<file path="src/rtl/opr_pkg.sv">
// Shared definitions for the PDP-8 Operate Group 1 sequencer: phase
// encoding, IR bit positions and the OP codes understood by the rotate unit.
package opr_pkg;

    localparam int WORD_W = 12;

    // Instruction field that identifies an OPR Group 1 word (IR[11:8]).
    localparam logic [3:0] OPR1_OPCODE = 4'b1110;

    // Micro-phase encoding, in architectural order.
    typedef enum logic [2:0] {
        ST_IDLE = 3'd0,
        ST_T1   = 3'd1,
        ST_T2   = 3'd2,
        ST_T3   = 3'd3,
        ST_T4   = 3'd4,
        ST_DN   = 3'd5
    } state_e;

    // Bit positions of the microinstructions inside IR[7:0].
    localparam int IR_CLA = 7;
    localparam int IR_CLL = 6;
    localparam int IR_CMA = 5;
    localparam int IR_CML = 4;
    localparam int IR_RAR = 3;
    localparam int IR_RAL = 2;
    localparam int IR_BSW = 1;
    localparam int IR_IAC = 0;

    // OP codes driven to the combinational rotate/swap unit.
    localparam logic [2:0] ROT_NONE = 3'b000;
    localparam logic [2:0] ROT_SWAP = 3'b001;
    localparam logic [2:0] ROT_RAL  = 3'b010;
    localparam logic [2:0] ROT_RTL  = 3'b011;
    localparam logic [2:0] ROT_RAR  = 3'b100;
    localparam logic [2:0] ROT_RTR  = 3'b101;

    // True when the instruction word belongs to Operate Group 1.
    function automatic logic is_opr1(input logic [WORD_W-1:0] ir);
        return ir[11:8] == OPR1_OPCODE;
    endfunction

endpackage

</file>
<file path="src/rtl/opr1_rotop_decode.sv">
// Maps the rotate field IR[3:1] (RAR, RAL, BSW) onto the rotate unit OP code.
// Purely combinational so the instruction decoder can reuse it directly.
module opr1_rotop_decode
    import opr_pkg::*;
(
    input  logic [2:0] ir_rot_i,   // {RAR, RAL, BSW}
    output logic [2:0] rot_op_o
);

    logic rar;
    logic ral;
    logic bsw;

    assign rar = ir_rot_i[2];
    assign ral = ir_rot_i[1];
    assign bsw = ir_rot_i[0];

    // Select the rotate unit operation; RAR and RAL together is defined as no rotate.
    always_comb begin
        // NOTE: default assignment first so every path drives rot_op_o and no latch is inferred.
        rot_op_o = ROT_NONE;
        if (rar && ral) begin
            rot_op_o = ROT_NONE;
        end else if (ral) begin
            rot_op_o = bsw ? ROT_RTL : ROT_RAL;
        end else if (rar) begin
            rot_op_o = bsw ? ROT_RTR : ROT_RAR;
        end else if (bsw) begin
            rot_op_o = ROT_SWAP;
        end
    end

endmodule

</file>
<file path="src/rtl/opr1_sequencer.sv">
// Multi-cycle sequencer for PDP-8 OPR Group 1 microinstructions. Walks the
// fixed phase order clear -> complement -> increment -> rotate, hands the
// rotate phase to the external combinational rotate unit, and returns the
// updated AC/Link with a one-cycle write strobe.
module opr1_sequencer
    import opr_pkg::*;
(
    input  logic              CLK,
    input  logic              RESET,
    input  logic              START,
    input  logic [WORD_W-1:0] IR,
    input  logic [WORD_W-1:0] ACI,
    input  logic              LI,
    output logic [2:0]        ROT_OP,
    output logic              ROT_OE,
    output logic [WORD_W-1:0] ROT_AC,
    output logic              ROT_L,
    input  logic [WORD_W-1:0] ROT_AO,
    input  logic              ROT_LO,
    output logic              BUSY,
    output logic              DONE,
    output logic              WE,
    output logic [WORD_W-1:0] ACO,
    output logic              LO
);

    state_e            state_q;
    logic [7:0]        ir_q;
    logic [WORD_W-1:0] ac_q;
    logic              l_q;
    logic [WORD_W-1:0] ac_d;
    logic              l_d;

    logic [2:0]        rot_op_q;
    logic              rot_oe_q;
    logic              busy_q;
    logic              done_q;
    logic [WORD_W-1:0] aco_q;
    logic              lo_q;

    logic              start_ok;
    logic [2:0]        rot_op_dec;
    logic [WORD_W:0]   inc_sum;

    // A request is taken only from IDLE and only for a Group 1 word.
    assign start_ok = START && (state_q == ST_IDLE) && is_opr1(IR);

    // Increment over AC alone; the carry out of bit 11 toggles the Link.
    assign inc_sum = {1'b0, ac_q} + {{WORD_W{1'b0}}, 1'b1};

    opr1_rotop_decode u_rotop_decode (
        .ir_rot_i (ir_q[IR_RAR:IR_BSW]),
        .rot_op_o (rot_op_dec)
    );

    // Next working AC/Link for the phase currently executing.
    always_comb begin
        ac_d = ac_q;
        l_d  = l_q;
        unique case (state_q)
            ST_IDLE: begin
                if (start_ok) begin
                    ac_d = ACI;
                    l_d  = LI;
                end
            end
            ST_T1: begin
                if (ir_q[IR_CLA]) ac_d = '0;
                if (ir_q[IR_CLL]) l_d  = 1'b0;
            end
            ST_T2: begin
                if (ir_q[IR_CMA]) ac_d = ~ac_q;
                if (ir_q[IR_CML]) l_d  = ~l_q;
            end
            ST_T3: begin
                if (ir_q[IR_IAC]) begin
                    ac_d = inc_sum[WORD_W-1:0];
                    l_d  = l_q ^ inc_sum[WORD_W];
                end
            end
            ST_T4: begin
                ac_d = ROT_AO;
                l_d  = ROT_LO;
            end
            default: begin
                ac_d = ac_q;
                l_d  = l_q;
            end
        endcase
    end

    // Phase sequencing with registered handshake, rotate-unit control and result.
    always_ff @(posedge CLK) begin
        if (RESET) begin
            state_q  <= ST_IDLE;
            ir_q     <= '0;
            ac_q     <= '0;
            l_q      <= 1'b0;
            rot_op_q <= ROT_NONE;
            rot_oe_q <= 1'b0;
            busy_q   <= 1'b0;
            done_q   <= 1'b0;
            aco_q    <= '0;
            lo_q     <= 1'b0;
        end else begin
            // NOTE: non-blocking assignments so every register samples pre-edge values.
            ac_q <= ac_d;
            l_q  <= l_d;
            unique case (state_q)
                ST_IDLE: begin
                    if (start_ok) begin
                        ir_q    <= IR[7:0];
                        busy_q  <= 1'b1;
                        state_q <= ST_T1;
                    end
                end
                ST_T1: state_q <= ST_T2;
                ST_T2: state_q <= ST_T3;
                ST_T3: begin
                    // Rotate control is registered so it is stable for all of T4.
                    rot_op_q <= rot_op_dec;
                    rot_oe_q <= 1'b1;
                    state_q  <= ST_T4;
                end
                ST_T4: begin
                    rot_op_q <= ROT_NONE;
                    rot_oe_q <= 1'b0;
                    // Result captured together with the working regs so it is
                    // already valid while DONE/WE are high in DN.
                    aco_q    <= ac_d;
                    lo_q     <= l_d;
                    done_q   <= 1'b1;
                    state_q  <= ST_DN;
                end
                ST_DN: begin
                    done_q  <= 1'b0;
                    busy_q  <= 1'b0;
                    state_q <= ST_IDLE;
                end
                default: begin
                    rot_op_q <= ROT_NONE;
                    rot_oe_q <= 1'b0;
                    done_q   <= 1'b0;
                    busy_q   <= 1'b0;
                    state_q  <= ST_IDLE;
                end
            endcase
        end
    end

    assign ROT_OP = rot_op_q;
    assign ROT_OE = rot_oe_q;
    assign ROT_AC = ac_q;
    assign ROT_L  = l_q;
    assign BUSY   = busy_q;
    assign DONE   = done_q;
    assign WE     = done_q;
    assign ACO    = aco_q;
    assign LO     = lo_q;

endmodule

</file>
<file path="config.mk">
export PLATFORM = ihp-sg13g2
export DESIGN_NAME = opr1_sequencer
export DESIGN_NICKNAME = d
export VERILOG_FILES = /design/src/rtl/opr_pkg.sv /design/src/rtl/opr1_rotop_decode.sv /design/src/rtl/opr1_sequencer.sv
export SDC_FILE = /design/constraint.sdc
export NUM_CORES = 1
export LEC_CHECK = 0
export BUFFER_PORTS_ARGS = -buffer_cell sg13g2_buf_4
export CAP_MARGIN = 10
export CORE_UTILIZATION = 40
export DETAILED_ROUTE_END_ITERATION = 7
export GPL_TIMING_DRIVEN = 0
export MAX_ROUTING_LAYER = Metal4
export PLACE_DENSITY = 0.69
export SLEW_MARGIN = 15
export SYNTH_ARGS = -nofsm -noshare
export SYNTH_HDL_FRONTEND = slang
export SYNTH_SLANG_ARGS = --single-unit
</file>
<file path="constraint.sdc">
create_clock -name CLK -period 2.5 [get_ports CLK]
set_clock_uncertainty 0.1 [all_clocks]
set_input_delay 0.5 -clock CLK [delete_from_list [all_inputs] [get_ports CLK]]
set_output_delay 0.5 -clock CLK [all_outputs]
set_load 0.05 [all_outputs]
</file>
# Word level (Yosys, flattened, before mapping)
# Cells that the tools add are included.
# W data, S select, Z words.
[totals]
regBits = 43
out_inout_bits = 33
elab_cells = 54
in_bits = 41
[op_classes]
n_bitwise = 4
addsub = 1
n_reduce_logical = 9
n_mux = 23
eq_ne = 7
[op_table]
columns = ["cell", "n"]
rows = [
  ["$pmux W12 S5", 1],
  ["$mux W12", 4],
  ["$pmux W3 S5", 1],
  ["$add A12 B1 Y13 const B", 1],
  ["$mux W3", 4],
  ["$not A12 Y12", 1],
  ["$reduce_or A4 Y1", 3],
  ["$mux W1", 8],
  ["$eq A3 B2 Y1 const B", 2],
  ["$eq A3 B3 Y1 const B", 2],
  ["$pmux W1 S2", 3],
  ["$pmux W3 S2", 1],
  ["$pmux W1 S5", 1],
  ["$eq A4 B4 Y1 const B", 1],
  ["$reduce_and A2 Y1", 2],
  ["$eq A3 B1 Y1 const B", 1],
  ["$logic_and A1 B1 Y1", 3],
  ["$logic_not A3 Y1", 1],
  ["$ne A2 B2 Y1 const B", 1],
  ["$not A1 Y1", 2],
  ["$xor A1 B1 Y1", 1],
]

# Depth between registers and ports, before layout
# Gate-level depths: netlist (run 1).
[logic_depth]
word_depth = 5
depth_mapped = 8
mapped_depth_nobuf = 5

# Modules after synthesis
# A second synthesis (run 1) with hierarchy kept.
[unflattened]
hier_cells = 297
hier_area_um2 = 4492.1
[by_module_without_submodules]
columns = ["mod", "seq_area_each_um2", "instances", "cells_per_inst", "area_each_um2"]
rows = [
  ["opr1_sequencer", 2106.5, 1, 293, 4459.5],
  ["opr1_rotop_decode", 0.0, 1, 4, 32.7],
]

# Worst setup path after synthesis (run 1)
# Ideal clock, no wire load.
[synth_path]
kind = "input to register"
from = "in IR[8]"
to = "reg ac_q[10] (netlist: ROT_AC[10])"
arrival_time_ns = 1.273
path_slack_ns = 1.000
required_ns = 2.274
stages = 7
path_buffers = 2
setup_time_ns = 0.126
cell_sequence = "nand3b_1 > buf_4 > o21ai_1 > nand4_1 > buf_4 > o21ai_1 > nand3_1"
[synth_between]
elab_chain_cells = 4
[synth_lines]
columns = ["element", "line_no", "source"]
rows = [
  ["start, declared", "opr1_sequencer.sv:11", "input logic [WORD_W-1:0] IR,"],
  ["$eq A4 B4 Y1", "opr_pkg.sv:40", "return ir[11:8] == OPR1_OPCODE;"],
  ["$logic_and A1 B1 Y1", "opr1_sequencer.sv:46", "assign start_ok = START && (state_q == ST_IDLE) && is_opr1(IR);"],
  ["$mux W12", "opr1_sequencer.sv:62", "if (start_ok) begin"],
  ["$pmux W12 S5", "opr1_sequencer.sv:60", "unique case (state_q)"],
  ["end signal, assigned", "opr1_sequencer.sv:97", "ac_q <= '0;"],
  ["end signal, assigned", "opr1_sequencer.sv:107", "ac_q <= ac_d;"],
  ["end, declared", "opr1_sequencer.sv:29", "logic [WORD_W-1:0] ac_q;"],
]
# No other way between the ends.
# A chain may end at the register's enable or synchronous reset.

# Worst setup path after layout (run 1)
[layout_path]
from = "in IR[8]"
to = "reg ac_q[7] (netlist: ROT_AC[7])"
# The elaborated chain is that of the path after synthesis.

==> metrics.md, run 1 <==
| Metric | Value |
|---|---|
| Run status | completed |
| RR Startpoint | state_q[0] |
| Clk root buf | buf_4 |
| Core area | 11,300 µm² |
| Startpoint types | input port |
| Crit-path max cell delay | 0.31 ns |
| R2R Setup Slk | 0.78 ns |
| Global-route wire length before repair | 18,000 µm |
| IO Pins | 74 |
| Final HPWL DP | 9530 µm |
| Kind of critical path | input port to flip-flop |
| Vias in the first global route | 2,713 |
| YS warnings | 1 |
| Pre-CTS setup slack | 0.563 ns |
| Sequential fraction of the synthesis area | 45.6% |
| Pre-antenna DRT Iters | 4 |
| Final setup viols | 0 |
| Max-fanout violation count | 0 |
| Worst reg2reg path depth | 10 |
| Max FO, Critical Path | 8 |
| Tcrit/Tclk final | 69.3% |
| #FFs+latches synth | 43 |
| Grt total ovfl | 0 |
| Cells after Synth | 318 |
| TritonCTS buffer count | 9 |
| Tightest Pin Transition | 0.344 ns |
| Setup ws final | 0.767 ns |
| Post-route antenna net violation count | 0 |
| RR Endpoint | ROT_AC[10] |
| Hold wc startpoint | ACO[0] |
| Hold Path Stages | 2 |
| Required @ worst endpoint | 2.50 ns |
| Synthesized area | 4620 µm² |
| Post-route DRC | 0 |
| MaxCap Viol Count | 0 |
| Dpl cells | 447 |
| RSZ-0062 raised after global routing | no |
| Post-route setup TNS | 0 ns |
| P_int | 1.13 mW |
| Final Hold Viols | 0 |
| Cell leakage power | 347 nW |
| CP Capture Type | flip-flop |
| Area grow syn2layout | 35.0% |
| CP dominant cell by count | buf_4 |
| Max-slew violations | 0 |
| TAP cells | 0 |
| Total power | 1.36 mW |
| Worst-Skew Late Latency | 0.23 ns |
| Clock Tree Buf Depth | 2 |
| Clock power share | 22.4% |
| Layout cell share with drive strength beyond 1 | 20.8% |
| Diodes inserted | 0 |
| Non-Filler Instances | 461 |
| Worst EP arrival | 1.74 ns |
| Initial Utilization | 40.8% |
| Post-Route WL | 11,600 µm |
| Post-cts sizing count | 0 |
| Row count | 28 |
| Pwr dens | 217 nW/µm² |
| Post-CTS Setup Repair Bufs | 0 |
| DR vias | 2,601 |
| Tmin final | 1.73 ns |
| Slew headroom | 86.3% |
| Cell chain of the critical path | buf_4, nand3b_1, buf_4, o21ai_1, nand4_1, buf_4, buf_1, o21ai_1, a21oi_1 |
| Area of the die | 20,300 µm² |
| H-tree levels | 3 |
| Hold-fix buffers, CTS | 0 |
| GRT Overall Usage | 11.2% |
| Nets | 499 |
| Worst-path clk slew | 0.05 ns |
| DR iter-0 viols | 220 |
| Sw frac | 16.8% |
| Fillers | 667 |
| Worst hold endpoint | ACO[0] |
| Vert. Die Dim | 142 µm |
| Largest net degree at the start of global routing | 9 |
| Core Util, Final | 55.0% |
| Hold Crit Class | flip-flop to flip-flop |
| F_max | 0.577 GHz |
| Chip width | 142 µm |
| Post-synth cell types | 32 |
| Total net switching power | 0.227 mW |
| Via density | 5.64 |
| Syn Area/Cell | 14.5 µm² |
| Combinational fraction of design power | 7.9% |
| Initial antenna violation count | 0 |
| CTS tree | built |
| Power share of the sequential group | 69.7% |
| Final GP Congestion | 0.642 |
| Critical path's slowest cell | nand4_1 |
| Main synth FF type | dfrbpq_1 |
| CTS sink cnt | 43 |
| Maximum vdd drop | 5.08 mV |
| Port buffer count | 72 |
| Routed WL per cell | 25.1 µm |
-- worst max path at each step --
stage / from / end / slack, ns / cells after the start
floorplan: IR[8] / ROT_AC[10] / 1.00 / 7
global placement: IR[8] / ACO[8] / 0.71 / 8
detailed placement: IR[8] / ROT_AC[10] / 0.56 / 9
CTS: IR[8] / ROT_AC[10] / 0.80 / 9
global route: state_q[0] / ROT_AC[10] / 0.64 / 10
finish: IR[8] / ROT_AC[7] / 0.77 / 9
-- cell usage after synthesis, types with 7 or more instances --
library cell,instances,area [µm²]
nor2b_1,9,81.6
dfrbpq_1,43,2110
o21ai_1,23,209
a21oi_1,46,417
nor2_1,27,196
buf_1,14,102
nand4_1,7,76.2
nand3_1,8,72.6
nand2_1,36,261
and2_1,9,81.6
nand2b_1,16,145
nor3_1,12,109
a22oi_1,13,141
inv_1,11,59.9
-- logic make-up (layout without fill, tap and decap cells) --
logic type,after synthesis,count (layout),synth area share [%]
simple gates,145,145,28.0
compound gates,89,89,18.7
flops,43,43,45.6
buf+inv,34,135,5.62
xor+xnor,5,5,1.57
other cells,1,43,0.157
mux,1,1,0.393
-- stage by stage --
stage	area [µm²]	hold slack, ns
after CTS	6240	0.209
after floorplan	4920	0.180
after global placement	5970	0.192
after detailed placement	6080	0.196
after global routing	6240	0.230
final	6240	0.205
-- critical path, delay by kind of cell --
| kind | cells | cell delay (ns) |
|---|---|---|
| simple gates | 2 | 0.41 |
| compound gates | 3 | 0.33 |
| buf+inv | 4 | 0.49 |
-- state kept, by name (all words and copies together) (netlist names) --
name	flops
ROT_OP	3
BUSY	1
DONE	1
state_q	3
ir_q	8
ACO	12
LO	1
ROT_L	1
ROT_AC	12
ROT_OE	1
-- cell usage in the layout (no fill, tap or decap) --
cell type	count
a21oi_1	46
a22oi_1	13
xnor2_1	2
nand3_1	8
nor2_2	1
nor3_2	1
a221oi_1	4
nand2_1	36
or4_2	3
a21o_1	3
dfrbpq_1	43
nand3b_1	4
nor3_1	12
or2_1	2
mux2_1	1
and3_1	2
nand4_1	7
buf_1	29
or4_1	2
o21ai_1	23
nor2b_1	9
nor4_1	3
buf_4	84
inv_1	16
or3_1	2
nand2_2	1
nand2b_1	16
xor2_1	3
tiehi	43
buf_2	6
and2_1	9
nor2_1	27
-- layer usage --
metal | GRT usage [%] | up-vias | wire [µm] | share of wire, %
Metal1 | - | 1383 | - | -
Metal3 | 12.9 | 76 | 5180 | 45
Metal4 | 0.0692 | 0 | 521 | 4.5
Metal2 | 20.0 | 1142 | 5870 | 51
Metal5 | - | - | 0 | 0
-- power by group through the flow --
stage               Sequential (mW)  Clock, mW  Combinational (mW)
finish                        0.944      0.304               0.107
global route                  0.944      0.342               0.117
CTS                           0.944      0.313               0.106
detailed placement            0.957          0               0.106
global placement              0.957          0               0.102
floorplan                     0.964          0              0.0399
-- area by class of cell --
cell class / instances / area, µm² / area share (%)
multi-input combinational: 240 / 2250 / 36.0
tie: 43 / 312 / 5.00
sequential: 43 / 2110 / 33.8
inverter: 11 / 59.9 / 0.960
clock inverter: 5 / 27.2 / 0.436
buffer: 23 / 200 / 3.20
clock buffer: 9 / 131 / 2.09
timing repair buffer: 87 / 1150 / 18.5
Power figures use the tool's default switching activity.
==> inputs of run 2 (changes only) <==
- PLACE_DENSITY: 0.69 -> 0.72
- clock period: 2.5 -> 1.5 ns (I/O delays scaled with it)
==> metrics.md, run 2 (synthesis results as in run 1) <==
| Metric | Value |
|---|---|
| WP buf/inv | 6 (+2) |
| Hold-fix buffers, CTS | 0 (unchanged) |
| GRT Overall Usage | 11.0% (-0.18 points) |
| Cell chain of the critical path | buf_2, buf_4, nand3b_1, buf_1, buf_4, buf_2, buf_4, nor3_1, nand3_1, nand3_1 |
| F_max | 0.697 GHz |
| CP dominant cell by count | buf_4 |
| Max-fanout violation count | 0 (unchanged) |
| Run status | completed |
| Worst-path clk slew | 0.05 ns (about the same) |
| Via density | 5.66 (+0.26%) |
| Tmin final | 1.43 ns |
| Max FO, Critical Path | 8 (unchanged) |
| Area of the die | 20,300 µm² (unchanged) |
| Crit-path max cell delay | 0.20 ns (-0.11 ns) |
| Layout cell share with drive strength beyond 1 | 23.8% (+2.9 points) |
| Port buffer count | 72 (unchanged) |
| Fillers | 678 (+1.6%) |
| Vert. Die Dim | 142 µm (unchanged) |
| Area taken by multi-input logic gates | 2260 µm² (+0.65%) |
| Clk root buf | buf_4 |
| TAP cells | 0 (unchanged) |
| Pre-CTS setup slack | -0.257 ns (-0.820 ns) |
| Post-route antenna net violation count | 0 (unchanged) |
| Pwr dens | 359 nW/µm² (+65%) |
| Hold WS | 0.132 ns (-0.0729 ns) |
| Vias in the first global route | 2,617 (-3.5%) |
| Routed WL per cell | 25.4 µm (+1.3%) |
| Critical path's slowest cell | dfrbpq_1 |
| H-tree levels | 3 (unchanged) |
| CP Capture Type | flip-flop |
| Worst EP arrival | 1.45 ns (-0.29 ns) |
| Tcrit/Tclk final | 95.6% |
| IO Pins | 74 (unchanged) |
| MaxCap Viol Count | 0 (unchanged) |
| Most common cell after layout, fill and taps aside | buf_4 |
| Slew headroom | 89.3% (+3.0 points) |
| Chip width | 142 µm (unchanged) |
| Initial antenna violation count | 0 (unchanged) |
| Setup ws final | 0.0663 ns (-0.700 ns) |
| DR iter-0 viols | 197 (-10%) |
| Pre-antenna DRT Iters | 4 (unchanged) |
| Global Route Metal4 Usage | 0.346% (+0.28 points) |
| Final GP Congestion | 0.592 (-7.8%) |
| Final HPWL DP | 9770 µm (+2.6%) |
| GRT Metal3 Usage | 12.3% (-0.59 points) |
| Worst-Skew Late Latency | 0.23 ns (about the same) |
| Core area | 11,300 µm² (unchanged) |
| Initial Utilization | 40.8% (unchanged) |
| Delay-heaviest family, CP | buffers and inverters |
| Leading cell types in the layout, fill and taps excluded | 89 x buf_4, 46 x a21oi_1, 43 x tiehi |
| Diodes inserted | 0 (unchanged) |
| Final setup viols | 0 (unchanged) |
| TritonCTS buffer count | 9 (unchanged) |
| Metal2 Use GR | 19.9% (-0.12 points) |
| Startpoint types | flip-flop |
| Kind of critical path | flip-flop to flip-flop |
| Row count | 28 (unchanged) |
| Final Hold Viols | 0 (unchanged) |
| Hold Crit Class | input port to flip-flop |
| Tightest Pin Transition | 0.268 ns (-0.0759 ns) |
| Post-route DRC | 0 (unchanged) |
| DR vias | 2,619 (+0.69%) |
| Post-Route WL | 11,800 µm (+1.7%) |
| Register area | 2110 µm² (about the same) |
| RSZ-0062 raised after global routing | no |
| GRT Max-Usage Layer | Metal2 |
| Max-slew violations | 0 (unchanged) |
| CTS sink cnt | 43 (unchanged) |
| Area grow syn2layout | 36.7% |
| Required @ worst endpoint | 1.52 ns (-0.98 ns) |
| Nets | 501 (+0.40%) |
| Grt total ovfl | 0 (unchanged) |
| Cell leakage power | 342 nW (-1.6%) |
| Largest net degree at the start of global routing | 9 (unchanged) |
| Clock Tree Buf Depth | 2 (unchanged) |
| Maximum vdd drop | 3.66 mV (-28%) |
| CTS tree | built |
| Global-route wire length before repair | 17,600 µm (-2.3%) |
-- run 2: power by group --
part           internal [mW]  switching, mW
clock                  0.231          0.276
combinational         0.0888         0.0958
sequential              1.56         0.0102
-- run 2: path summary, 6_finish.rpt --
check / startpoint / endpoint / slack, ns / cells after the start
setup / recovery: state_q[1] / ROT_AC[10] / 0.07 / 10
hold / removal: IR[4] / ir_q[4] / 0.13 / 3
setup reg to reg: state_q[1] / ROT_AC[10] / 0.07 / 10
hold reg to reg: ir_q[1] / ir_q[1] / 0.21 / 2
-- run 2: worst reg2reg max path, delay by kind of cell, from the launching register on --
kind / cells / stage delay [ns]
buffers and inverters: 6 / 0.64
DFF: 1 / 0.20
and+or+nand+nor: 4 / 0.38
-- run 2: layout make-up --
| cell class | count | area share, % |
|---|---|---|
| flip-flops and latches | 43 | 33.4 |
| inverters | 11 | 0.948 |
| plain buffers | 22 | 3.05 |
| multi-input cells | 240 | 35.8 |
| clock inverters | 5 | 0.431 |
| tie cells | 43 | 4.94 |
| repair buffers | 90 | 19.4 |
| clock buffers | 9 | 2.07 |
-- run 2: routing by layer --
metal | vias to the layer above | routed length (µm)
Metal5 | - | 0
Metal4 | 0 | 581
Metal3 | 76 | 5120
Metal2 | 1161 | 6070
Metal1 | 1382 | -
-- run 2: what timing repair did --
item / in CTS / in global routing
pin swaps: 2 / 1
setup buffers: 2 / 1
endpoints found under the setup margin: 24 / 23
resized for setup: 10 / 8
endpoints found under the hold margin: 0 / 0
-- run 2: through the flow --
stage	setup TNS, ns	cells	total power, mW	cell area, µm²	utilization (%)
final	0	463	2.27	6310	55.7
after global routing	0	463	2.35	6310	55.7
after CTS	0	463	2.28	6290	55.5
after detailed placement	-3.78	447	1.77	6080	53.7
after global placement	-1.21	432	1.76	5970	52.7
after floorplan	0	360	1.67	4920	-
==> inputs of run 3 (changes only) <==
- PLACE_DENSITY: 0.72 -> 0.66
==> metrics.md, run 3 (synthesis results as in run 1) <==
| Metric | Value |
|---|---|
| Clk root buf | buf_4 |
| Diodes inserted | 0 (unchanged) |
| CP Capture Type | flip-flop |
| Initial Utilization | 40.8% (unchanged) |
| Area grow syn2layout | 36.9% |
| DR vias | 2,654 (+1.3%) |
| Via density | 5.70 (+0.68%) |
| Required @ worst endpoint | 1.52 ns (about the same) |
| Core area | 11,300 µm² (unchanged) |
| Tmin final | 1.40 ns (-0.0370 ns) |
| Initial antenna violation count | 0 (unchanged) |
| Routed WL per cell | 26.2 µm (+2.9%) |
| Pre-antenna DRT Iters | 4 (unchanged) |
| Most common cell after layout, fill and taps aside | buf_4 |
| Worst EP arrival | 1.41 ns (-0.04 ns) |
| Core Util, Final | 55.8% (+0.096 points) |
| Non-Filler Instances | 466 (+0.65%) |
| Cell leakage power | 339 nW (-0.81%) |
| Slew headroom | 87.0% (-2.3 points) |
| TAP cells | 0 (unchanged) |
| Worst-Skew Late Latency | 0.24 ns (about the same) |
| IO Pins | 74 (unchanged) |
| Final GP Congestion | 0.631 (+6.5%) |
| Pre-CTS setup slack | -0.279 ns (-0.0220 ns) |
| CTS sink cnt | 43 (unchanged) |
| Metal3 wire len | 5260 µm (+2.6%) |
| Worst-path clk slew | 0.05 ns (about the same) |
| Max FO, Critical Path | 8 (unchanged) |
| Area of the die | 20,300 µm² (unchanged) |
| Design area | 6330 µm² (+0.17%) |
| R2R Setup Slk | 0.10 ns (+0.04 ns) |
| F_max | 0.716 GHz (+2.7%) |
| Hold Crit Class | input port to flip-flop |
| MaxCap Viol Count | 0 (unchanged) |
| Post-route DRC | 0 (unchanged) |
| Tcrit/Tclk final | 93.1% (-2.5 points) |
| H-tree levels | 3 (unchanged) |
| Setup ws final | 0.103 ns (+0.0370 ns) |
| Top layer in use | Metal4 |
| GRT Overall Usage | 11.5% (+0.57 points) |
| Run status | completed |
| Final setup viols | 0 (unchanged) |
| Placed cell areas | 6080 µm² (unchanged) |
| Chip width | 142 µm (unchanged) |
| Layout cell share with drive strength beyond 1 | 23.2% (-0.58 points) |
| Fillers | 689 (+1.6%) |
| Dpl cells | 447 (unchanged) |
| Vert. Die Dim | 142 µm (unchanged) |
| Post-route antenna net violation count | 0 (unchanged) |
| Nets | 504 (+0.60%) |
| Max-fanout violation count | 0 (unchanged) |
| Grt total ovfl | 0 (unchanged) |
| Vias in the first global route | 2,696 (+3.0%) |
| Port buffer count | 72 (unchanged) |
| Hold-fix buffers, CTS | 0 (unchanged) |
| Clock Tree Buf Depth | 2 (unchanged) |
| Final Hold Viols | 0 (unchanged) |
| Maximum vdd drop | 4.01 mV (+9.6%) |
| CTS tree | built |
| Startpoint types | flip-flop |
| Pwr dens | 359 nW/µm² (about the same) |
| Row count | 28 (unchanged) |
| DR iter-0 viols | 196 (-0.51%) |
| Largest net degree at the start of global routing | 9 (unchanged) |
| Tightest Pin Transition | 0.326 ns (+0.0578 ns) |
| Metal4 wire length | 809 µm (+39%) |
| Final HPWL DP | 9790 µm (+0.22%) |
| RSZ-0062 raised after global routing | no |
| Kind of critical path | flip-flop to flip-flop |
| TritonCTS buffer count | 9 (unchanged) |
| Post-Route WL | 12,200 µm (+3.6%) |
| Metal2 wire length | 6120 µm (+0.92%) |
| Max-slew violations | 0 (unchanged) |
| Global-route wire length before repair | 18,300 µm (+4.3%) |
| Leading cell types in the layout, fill and taps excluded | 88 x buf_4, 46 x a21oi_1, 43 x tiehi |
==> run 3: per-stage QoR <==
step | hold WS (ns) | TNS [ns] | power, mW
after floorplan | 0.180 | 0 | 1.67
after global placement | 0.193 | -0.897 | 1.77
after detailed placement | 0.199 | -3.72 | 1.77
after CTS | 0.127 | 0 | 2.28
after global routing | 0.115 | 0 | 2.35
final | 0.133 | 0 | 2.27
==> run 3: final cells by class <==
type	instances	area, µm²	share of cell area [%]
plain buffers	22	194	3.07
clock buffers	9	131	2.07
clock inverters	5	27.2	0.430
inverters	11	59.9	0.947
multi-input cells	240	2260	35.7
flip-flops and latches	43	2110	33.3
tie cells	43	312	4.93
repair buffers	93	1240	19.5
==> run 3: what timing repair did <==
item,4_1_cts,5_1_grt
resized for setup,7,9
endpoints found under the setup margin,24,21
pin swaps,2,1
setup buffers,3,3
cloned,0,0
==> run 3: worst paths after layout <==
check,cells past startpoint,endpoint,start
max reg2reg,8,ACO[6],state_q[1]
max,8,ACO[6],state_q[1]
min reg2reg,2,ACO[0],ACO[0]
min,3,ir_q[7],IR[7]
==> run 3: routing by layer <==
| layer | vias up | track usage, % |
|---|---|---|
| Metal3 | 100 | 12.6 |
| Metal1 | 1394 | - |
| Metal4 | 0 | 0.231 |
| Metal5 | - | - |
| Metal2 | 1160 | 21.5 |
==> run 3: critical path: stages, from the launching register on <==
cell	delay, ns
dfrbpq_1	0.20
buf_2	0.09
buf_4	0.12
nor3_1	0.04
o21ai_1	0.06
nand4_1	0.19
buf_1	0.15
a221oi_1	0.21
a21oi_1	0.11
==> run 3: where the power goes <==
| group | switching, mW | internal [mW] | total (mW) |
|---|---|---|---|
| Sequential | 0.0101 | 1.56 | 1.57 |
| Clock | 0.281 | 0.231 | 0.512 |
| Combinational | 0.0968 | 0.0893 | 0.186 |
| Total | 0.388 | 1.88 | 2.27 |
